<file path="src/rtl/fifo2axi_sync.sv">
// -----------------------------------------------------------------------------
// fifo2axi_sync
//   Pops memory words from a first-word-fall-through read FIFO and rebuilds
//   AXI4-Stream packets. Each packet starts with one header word, whose payload
//   becomes tuser. Data words are then paired into beats (first word = low half).
//   An odd trailing word gives a half beat with the upper half zeroed.
//
//   Optional feature macro: FIFO2AXI_ERR_CHECK_EN
//     Enables sop-based framing checks and the err pulse. When it is undefined,
//     sop is ignored and err is tied to 0.
//
// Ports
//   clk        core clock, rising edge
//   reset      asynchronous, active-low reset
//   din        FWFT head word: [127:0] payload, [143:128] strb, [144] eop,
//              [145] sop, upper bits ignored
//   din_valid  din holds a valid word
//   din_rd     pop strobe (a word is consumed when din_rd & din_valid)
//   m_tdata    AXIS data
//   m_tstrb    AXIS strobes
//   m_tuser    AXIS user bits (packet header payload)
//   m_tlast    AXIS last beat
//   m_tvalid   AXIS valid
//   m_tready   AXIS ready
//   pkt_done   pulses in the cycle the tlast beat transfers
//   err        registered one-cycle framing-error pulse
// -----------------------------------------------------------------------------
module fifo2axi_sync #(
  parameter int DATA_W = 256,
  parameter int STRB_W = 32,
  parameter int USER_W = 128,
  parameter int MEM_W  = 202
) (
  input  logic              clk,
  input  logic              reset,
  input  logic [MEM_W-1:0]  din,
  input  logic              din_valid,
  output logic              din_rd,
  output logic [DATA_W-1:0] m_tdata,
  output logic [STRB_W-1:0] m_tstrb,
  output logic [USER_W-1:0] m_tuser,
  output logic              m_tlast,
  output logic              m_tvalid,
  input  logic              m_tready,
  output logic              pkt_done,
  output logic              err
);

  localparam int PL_W    = DATA_W / 2;   // payload half of a beat
  localparam int HS_W    = STRB_W / 2;   // strobe half of a beat
  localparam int EOP_BIT = PL_W + HS_W;
  localparam int SOP_BIT = EOP_BIT + 1;

  typedef enum logic [1:0] {S_HDR, S_LO, S_HI} state_t;

  state_t            state;
  logic [USER_W-1:0] hdr_user;
  logic [PL_W-1:0]   lo_data;
  logic [HS_W-1:0]   lo_strb;

  logic [PL_W-1:0]   w_payload;
  logic [HS_W-1:0]   w_strb;
  logic              w_eop;
  logic              out_free;
  logic              pop;
  logic              hdr_bad;    // header slot holds a non-sop word
  logic              data_sop;   // data slot holds a sop word: abort and restart
  logic              unused_bits;

  assign w_payload = din[PL_W-1:0];
  assign w_strb    = din[PL_W +: HS_W];
  assign w_eop     = din[EOP_BIT];

`ifdef FIFO2AXI_ERR_CHECK_EN
  logic err_q;
  assign hdr_bad     = (state == S_HDR) && !din[SOP_BIT];
  assign data_sop    = (state != S_HDR) &&  din[SOP_BIT];
  assign err         = err_q;
  assign unused_bits = ^din[MEM_W-1:SOP_BIT+1];
`else
  assign hdr_bad     = 1'b0;
  assign data_sop    = 1'b0;
  assign err         = 1'b0;
  assign unused_bits = ^din[MEM_W-1:SOP_BIT];
`endif

  // The output register can take a new beat when it is empty or draining now.
  assign out_free = !m_tvalid || m_tready;

  // Header and non-final LO words never load a beat, so they may pop while a
  // previous beat is still stalled. tuser was copied into the output register
  // when that beat loaded.
  assign din_rd = din_valid &&
                  ((state == S_HDR) || ((state == S_LO) && !w_eop) || out_free);
  assign pop    = din_rd;

  assign pkt_done = m_tvalid && m_tready && m_tlast;

  // NOTE: every register here uses non-blocking assignments, so all reads in a
  // cycle see the pre-edge values, and a later assignment overrides an earlier one.
  always_ff @(posedge clk or negedge reset) begin
    if (!reset) begin
      state    <= S_HDR;
      hdr_user <= '0;
      lo_data  <= '0;
      lo_strb  <= '0;
      m_tdata  <= '0;
      m_tstrb  <= '0;
      m_tuser  <= '0;
      m_tlast  <= 1'b0;
      m_tvalid <= 1'b0;
`ifdef FIFO2AXI_ERR_CHECK_EN
      err_q    <= 1'b0;
`endif
    end else begin
`ifdef FIFO2AXI_ERR_CHECK_EN
      err_q <= pop && (hdr_bad || data_sop);
`endif
      // Drain on transfer. A load below overrides this for back-to-back beats.
      if (m_tready) m_tvalid <= 1'b0;

      if (pop) begin
        if (data_sop) begin
          // Abort the partial packet. This word is the next header.
          hdr_user <= din[USER_W-1:0];
          state    <= S_LO;
        end else begin
          case (state)
            S_HDR: begin
              if (!hdr_bad) begin
                hdr_user <= din[USER_W-1:0];
                state    <= S_LO;
              end
            end
            S_LO: begin
              if (w_eop) begin
                m_tdata  <= {{PL_W{1'b0}}, w_payload};
                m_tstrb  <= {{HS_W{1'b0}}, w_strb};
                m_tuser  <= hdr_user;
                m_tlast  <= 1'b1;
                m_tvalid <= 1'b1;
                state    <= S_HDR;
              end else begin
                lo_data <= w_payload;
                lo_strb <= w_strb;
                state   <= S_HI;
              end
            end
            S_HI: begin
              m_tdata  <= {w_payload, lo_data};
              m_tstrb  <= {w_strb, lo_strb};
              m_tuser  <= hdr_user;
              m_tlast  <= w_eop;
              m_tvalid <= 1'b1;
              state    <= w_eop ? S_HDR : S_LO;
            end
            default: state <= S_HDR;
          endcase
        end
      end
    end
  end

endmodule

</file>
<file path="config.mk">
export PLATFORM = ihp-sg13g2
export DESIGN_NAME = fifo2axi_sync
export DESIGN_NICKNAME = d
export VERILOG_FILES = /design/src/rtl/fifo2axi_sync.sv
export SDC_FILE = /design/constraint.sdc
export NUM_CORES = 1
export LEC_CHECK = 0
export BUFFER_PORTS_ARGS = -buffer_cell sg13g2_buf_2
export CAP_MARGIN = 25
export CORE_ASPECT_RATIO = 0.5
export CORE_UTILIZATION = 35
export DETAILED_ROUTE_END_ITERATION = 10
export HOLD_SLACK_MARGIN = 0.03
export PLACE_DENSITY = 0.56
export RECOVER_POWER = 100
export SETUP_SLACK_MARGIN = 0.02
export SYNTH_ARGS = -nofsm -noshare
export SYNTH_HDL_FRONTEND = slang
export SYNTH_SLANG_ARGS = --single-unit
export TNS_END_PERCENT = 10
</file>
<file path="constraint.sdc">
create_clock -name clk -period 1.6 [get_ports clk]
set_input_delay 0.08 -clock clk [delete_from_list [all_inputs] [get_ports clk]]
set_output_delay 0.08 -clock clk [all_outputs]
set_load 0.02 [all_outputs]
</file>
== Word level (Yosys, flattened, before mapping) ==
Cells that the tools add are included.
Cells by class
  eq/ne operators: 3
  reductions and logical operators: 14
  bitwise operators: 1
  muxes and demuxes: 15
Operators by type and width (count)
  $pmux W256 S2: 1
  $mux W256: 1
  $pmux W128 S2: 1
  $mux W128: 1
  $pmux W32 S2: 1
  $mux W32: 1
  $pmux W2 S3: 1
  $reduce_and A3 Y1: 2
  $mux W1: 5
  $logic_and A1 B1 Y1: 4
  $pmux W1 S2: 2
  $logic_or A1 B1 Y1: 3
  $eq A2 B1 Y1 const B: 1
  $eq A2 B2 Y1 const B: 1
  $logic_not A1 Y1: 2
  $logic_not A2 Y1: 1
  $mux W2: 1
  $ne A2 B2 Y1 const B: 1
  $reduce_and A2 Y1: 1
  $reduce_bool A2 Y1: 1
  $not A1 Y1: 1
Storage, ports and cells
  bits of input ports: 206
  output and inout port bits: 421
  bits in registers: 692
  word-level logic and storage cells: 42

== Longest topological paths before layout ==
Gate-level depths: netlist of run 1.
  word-level depth: 6
  mapped depth: 8

== Worst setup path after synthesis of run 1 ==
No wires, ideal clock.
  path kind: flip-flop to flip-flop
  start point: register state[1]
  end point: register m_tuser[0]
  path slack: 0.415 ns
  buffers on the path: 4
  arrival time: 1.063 ns
  cell stages (with the launch flop): 8
  data required time: 1.478 ns
  setup time: 0.122 ns
  cell sequence: dfrbpq_1 buf_16 nand3b_1 a221oi_1 buf_8 buf_16 buf_16 mux2_1
On the way
  longest elaborated chain between the ends: 6
  elaborated cells between the ends (all ways): 11
  those cells by class: eq/ne (3); mux (1); reduce/logical (7)
RTL lines
  start: declaration: RTL line 56  | state_t state;
  start signal: assignment: RTL line 155  | state <= w_eop ? S_HDR : S_LO;
  $eq A2 B1 Y1: RTL line 94, 128
  $logic_and A1 B1 Y1: RTL line 94  | ((state == S_HDR) || ((state == S_LO) && !w_eop) || out_free);
  $logic_or A1 B1 Y1 (2 in series): RTL line 94
  $logic_and A1 B1 Y1: RTL line 93  | assign din_rd = din_valid &&
  $reduce_and A3 Y1 (no source line)
  end signal: assignment: RTL line 139  | m_tuser <= hdr_user;
  end signal: assignment: RTL line 152  | m_tuser <= hdr_user;
  end: declaration: RTL line 41  | output logic [USER_W-1:0] m_tuser,
Parallel ways exist; a longest one is shown, timed or not.
A chain may end at the register's enable or synchronous reset.

== Worst setup path after layout of run 1 ==
  start point: register state[1]
  end point: register m_tuser[39]
The elaborated chain is that of the path after synthesis.

==> results of run 1 <==
## layer usage
metal   vias to the layer above  part of all wire  wire (µm)  track usage
Metal1                    10174                 -          -            -
Metal2                     9506              0.64      76300        0.242
Metal3                      282              0.33      39700        0.102
Metal4                        0             0.021       2500      0.00159
Metal5                        -                 0          0            0
## what timing repair did
item / 4_1_cts / 5_1_grt
hold endpoints to repair: 563 / 0
hold buffers: 148 / 0
gates resized for setup: 0 / 2
endpoints found under the setup margin: 0 / 6
## power breakdown
group | internal, W | switching, W
sequential | 0.0352 | 0.00325
clock | 0.0103 | 0.00527
combinational | 0.00704 | 0.00852
total | 0.0525 | 0.0170
## registers in the layout (all words and copies together), names as in the netlist
name and cells:
m_tvalid 1, state 2, m_tuser 128, lo_data 128, m_tlast 1, lo_strb 16
m_tstrb 32, m_tdata 256, hdr_user 128
## per-stage QoR
step / util / setup slack (ps)
3_3_place_gp: 0.393 / 152
2_1_floorplan: - / 415
3_5_place_dp: 0.393 / 122
6_report: 0.434 / 126
5_1_grt: 0.434 / 18.6
4_1_cts: 0.443 / 77.8
## logic make-up (layout without fill, tap and decap cells)
family          after synthesis  count (layout)  synth area share
other cells                   1               1          0.000137
simple gates                740             740             0.129
compound gates              152             152            0.0261
flops                       692             692             0.639
buf+inv                     281            1350            0.0686
mux                         400             400             0.137
## cells in the final DEF (no fill, tap or decap), types with 9 or more instances in the layout
| master | instances |
|---|---|
| nor2_1 | 346 |
| dfrbpq_1 | 692 |
| nor2_2 | 87 |
| buf_16 | 114 |
| buf_8 | 18 |
| buf_4 | 9 |
| o21ai_1 | 149 |
| buf_1 | 740 |
| nor3_2 | 84 |
| inv_1 | 149 |
| nor3_1 | 64 |
| buf_2 | 171 |
| nand2_1 | 146 |
| dlygate4sd3_1 | 148 |
| mux2_1 | 400 |
## layout make-up
cell class / instances / area [µm²]
fill: 8719 / 84700
sequential: 692 / 33900
multi-input combinational: 1292 / 15300
timing repair buffer: 1087 / 9940
clock buffer: 113 / 5130
inverter: 149 / 811
clock inverter: 1 / 10.9
tie: 1 / 7.26
## path summary, 6_finish.rpt
| path | depth (start not counted) | to | from | slack (ps) |
|---|---|---|---|---|
| setup / recovery | 7 | m_tuser[39] | state[1] | 130 |
| min in group asynchronous | 2 | m_tdata[178] | reset | 360 |
| hold reg to reg | 2 | m_tdata[151] | m_tdata[151] | 290 |
| hold / removal | 2 | m_tdata[151] | m_tdata[151] | 290 |
| setup reg to reg | 7 | m_tuser[39] | state[1] | 130 |
| max in group asynchronous | 5 | m_tdata[128] | reset | 320 |
## worst reg2reg max path: cells and delay by family (launching register included)
kind / cells / stage delay (ps)
AOI/OAI and AO/OA: 1 / 210
buffers and inverters: 4 / 550
muxes: 1 / 190
DFF: 1 / 240
and+or+nand+nor: 1 / 160
==> impl_metrics.yaml, run 1 <==
global_routing:
  antenna_found_initial: 0
  grt_max_degree: 17
  grtUsageTotal: 0.0827
  overflow: 0
  grt_pass1_vias: 21343
  grt_first_pass_wirelength_um: 174000
cells_and_area:
  area_delta_synth_final_pct: 22.6
  antennaDiodeCount: 0
  instances_no_fill: 3335
  nets: 3533
  layout-drive-gt1-share: 0.146
  design_area_um2: 65000
pwr:
  ir_worst_vdd_uv: 14500
  powerDensity_nw_per_um2: 1070
  total_power_w: 0.0695
  total_leakage_power_nw: 5780
timing:
  fin_crit_sh: 0.921
  tightest_slew_ps: 295
  fmax_mhz: 678
  hold_viol: 0
  period_minus_slack_ps: 1470
  max_slew_margin: 0.882
  slew_violations: 0
  setup_viol: 0
  tns_ps: 0
  drv_fanout: 1
  rsz0062_at_grt: "false"
  whs_ps: 294
  skew_ps: 7.58
cts:
  cts_buffers: 104
  postCtsSetupRepairBufs: 0
  cts_root_buffer: "buf_16"
  clockBufferDepth: 3
  clk_pin_slew_ps: 30
  clkLatencyLatePin_ps: 340
  cts_tree: "done"
  cts_sinks: 692
  ctsHtreeMaxLevel: 4
placed_design:
  dp.cells: 3073
  io_buffers: 568
  gp_congestion: 0.448
  placed_area_um2: 58800
  hpwl_um: 92600
floorplanning:
  taps: 0
  rows: 72
  start_util: 0.354
  coreArea_um2: 150000
  ioPinCount: 627
  die_y_um: 310
  dieWidth_um: 586
  dieArea_um2: 182000
run_status:
  violations: "fanout limit"
  status: "finished with violations"
route:
  wl_um: 119000
  drt_iter0_markers: 932
  drt_first_pass_iters: 4
  via_per_inst: 5.99
  vias: 19962
  final_antenna_net_count: 0
  wl_per_cell_um: 35.5
  drc: 0
synthesis:
  ys.flop_type: "dfrbpq_1"
  syn_nets: 2472
  synth_area_per_cell_um2: 23.4
  yosys_register_bits: 692
  synth.most_common_cell: "dfrbpq_1"
  yosys_warnings: 1
  syn_area_um2: 53000
  ys_types: 26
  netlist.area_leader.share: 0.639
  synth_area_leader_cell: "dfrbpq_1"
  seq_area_frac_synth: 0.639
  synth_area_leaders: "dfrbpq_1, mux2_1, nor2_1"
  synth_cells: 2266
  ys_top_cells_by_count: "dfrbpq_1, mux2_1, nor2_1"
critical_path:
  startpoint_type: "flip-flop"
  crit_buf_inv: 4
  crit_required_ps: 1820
  crit_fanout: 8
  critPathSlowestCell: "dfrbpq_1"
  cp_top_family: "buffers and inverters"
  arrival_ps: 1690
  crit_path_frequent_cell: "buf_8"
  critPathMaxStageDelay_ps: 240
  crit_type: "flip-flop to flip-flop"
  cp-end-kind: "flip-flop"
  crit_chain: "nand3b_1, a221oi_1, buf_8, buf_8, buf_4, buf_2, mux2_1"
job:
  max_cap_violations: 0
hold_path:
  min_path_type: "flip-flop to flip-flop"
No activity file was read; power rests on OpenSTA's default activity.
==> run 2: changes to the inputs <==
CORE_UTILIZATION = 40   (was 35)
PLACE_DENSITY = 0.62   (was 0.56)
==> run 2 against run 1 <==
Effect of this change: the flow still finishes with violations (fanout limit); critical path depth up 1; global-route usage increased by 0.83 points; via count grew 0.44%; final cell count grew 0.15%; clock-buffer cell count is the same.
==> impl_metrics.yaml, run 2 (same netlist as run 1, synthesis figures left out) <==
cts:
  cts_sinks: 692
  clkLatencyLatePin_ps: 350
  clockBufferDepth: 3
  cts_tree: "done"
  clk_pin_slew_ps: 20
  cts_buffers: 104
  ctsHtreeMaxLevel: 4
  cts_root_buffer: "buf_16"
pwr:
  p_int_w: 0.0524
  switching_share: 0.244
  power_switching_w: 0.0169
  clock_power_share: 0.223
  combPwrFrac: 0.221
  seqPwrFrac: 0.556
  total_leakage_power_nw: 4580
  powerDensity_nw_per_um2: 1070
  ir_worst_vdd_uv: 34400
cells_and_area:
  area_delta_synth_final_pct: 22.6
  layout_common_cells: "buf_1, dfrbpq_1, mux2_1"
  antennaDiodeCount: 0
  nets: 3538
  fill_cells: 7161
  final_common_cell: "buf_1"
  instances_no_fill: 3340
  layout-drive-gt1-share: 0.141
  design_area_um2: 65000
  final_core_util: 0.499
  regMostFlops: "m_tdata"
  largest_reg_flops: 256
route:
  wl_um: 116000
  drc: 0
  final_antenna_net_count: 0
  wl_per_cell_um: 34.7
  vias: 20049
  drt_first_pass_iters: 5
  via_per_inst: 6.00
  drt_iter0_markers: 1098
placed_design:
  hpwl_um: 89800
  dp.cells: 3076
  io_buffers: 568
  gp_congestion: 0.511
  placed_area_um2: 58900
floorplanning:
  rows: 67
  die_y_um: 293
  dieWidth_um: 550
  taps: 0
  coreArea_um2: 130000
  start_util: 0.407
  ioPinCount: 627
  dieArea_um2: 161000
critical_path:
  arrival_ps: 1790
  reg2reg_slack_ps: 100
  rr_worst_depth: 8
  crit_chain: "dlygate4sd3_1, buf_2, nor2b_2, nand3b_1, buf_1, buf_1, buf_1, mux2_1"
  crit_path_frequent_cell: "buf_1"
  crit_fanout: 8
  crit_required_ps: 1820
  crit_type: "input pin to flip-flop"
  cp-end-kind: "flip-flop"
  startpoint_type: "input pin"
  r2r_end: "m_tuser[91]"
  critPathMaxStageDelay_ps: 400
  critPathSlowestCell: "dlygate4sd3_1"
  crit-reg2reg-launch: "state[1]"
timing:
  tightest_slew_ps: 334
  rsz0062_at_grt: "false"
  setup_viol: 0
  slew_violations: 0
  skew_ps: 15.3
  fmax_mhz: 640
  fin_crit_sh: 0.977
  whs_ps: 253
  drv_fanout: 1
  period_minus_slack_ps: 1560
  max_slew_margin: 0.867
  hold_viol: 0
  tns_ps: 0
global_routing:
  grt_first_pass_wirelength_um: 171000
  overflow: 0
  grtUsageTotal: 0.0910
  grt_pass1_vias: 21566
  grt_max_degree: 17
  antenna_found_initial: 0
job:
  max_cap_violations: 0
run_status:
  status: "finished with violations"
  violations: "fanout limit"
hold_path:
  min_path_type: "input pin to asynchronous set/reset pin"
## run 2: area by class of cell
type | count | area (µm²) | area share
multi-input combinational | 1292 | 15200 | 0.233
tie | 1 | 7.26 | 0.000112
clock inverter | 1 | 10.9 | 0.000167
clock buffer | 113 | 5130 | 0.0788
inverter | 149 | 811 | 0.0125
sequential | 692 | 33900 | 0.521
timing repair buffer | 1092 | 10000 | 0.154
## run 2: critical path: cells and delay by family
kind	cells	cell delay, ps
buffers and inverters	5	1330
and+or+nand+nor	2	160
muxes	1	220
## run 2: repair_timing
action                                 in CTS  in global routing
setup buffers                               1                  2
resized for setup                           2                  5
pin swaps                                   1                  1
hold buffers                              147                  0
setup endpoints to repair                  87                 62
endpoints found under the hold margin     563                  0
cloned                                      0                  0
## run 2: per-stage QoR
stage	setup slack [ps]	power [W]
after CTS	47.9	0.0714
after detailed placement	-159	0.0555
final	36.4	0.0693
after global routing	15.2	0.0722
after floorplan	415	0.0483
after global placement	110	0.0552
## run 2: power by group through the flow
stage          clock network, W  registers, W  logic [W]
6_report                 0.0155        0.0385     0.0153
5_1_grt                  0.0163        0.0392     0.0167
4_1_cts                  0.0157        0.0387     0.0170
3_5_place_dp                  0        0.0388     0.0167
3_3_place_gp                  0        0.0388     0.0164
2_1_floorplan                 0        0.0405    0.00781
## run 2: worst max path at each step
stage / start / to / slack, ps / cells after the start
after global routing: m_tvalid / m_tdata[50] / 20 / 7
after CTS: m_tvalid / m_tdata[214] / 50 / 8
after global placement: state[1] / m_tdata[197] / 110 / 7
after detailed placement: state[1] / m_tuser[71] / -160 / 8
final: din_valid / lo_data[30] / 40 / 8
after floorplan: state[1] / m_tuser[0] / 410 / 7
## run 2: metal layers
layer	vias to the layer above	wire (µm)	track usage	share of wire
Metal1	10182	-	-	-
Metal2	9605	69500	0.249	0.60
Metal3	259	44200	0.127	0.38
Metal4	3	2090	0.00117	0.018
Metal5	-	13	0	0.00011
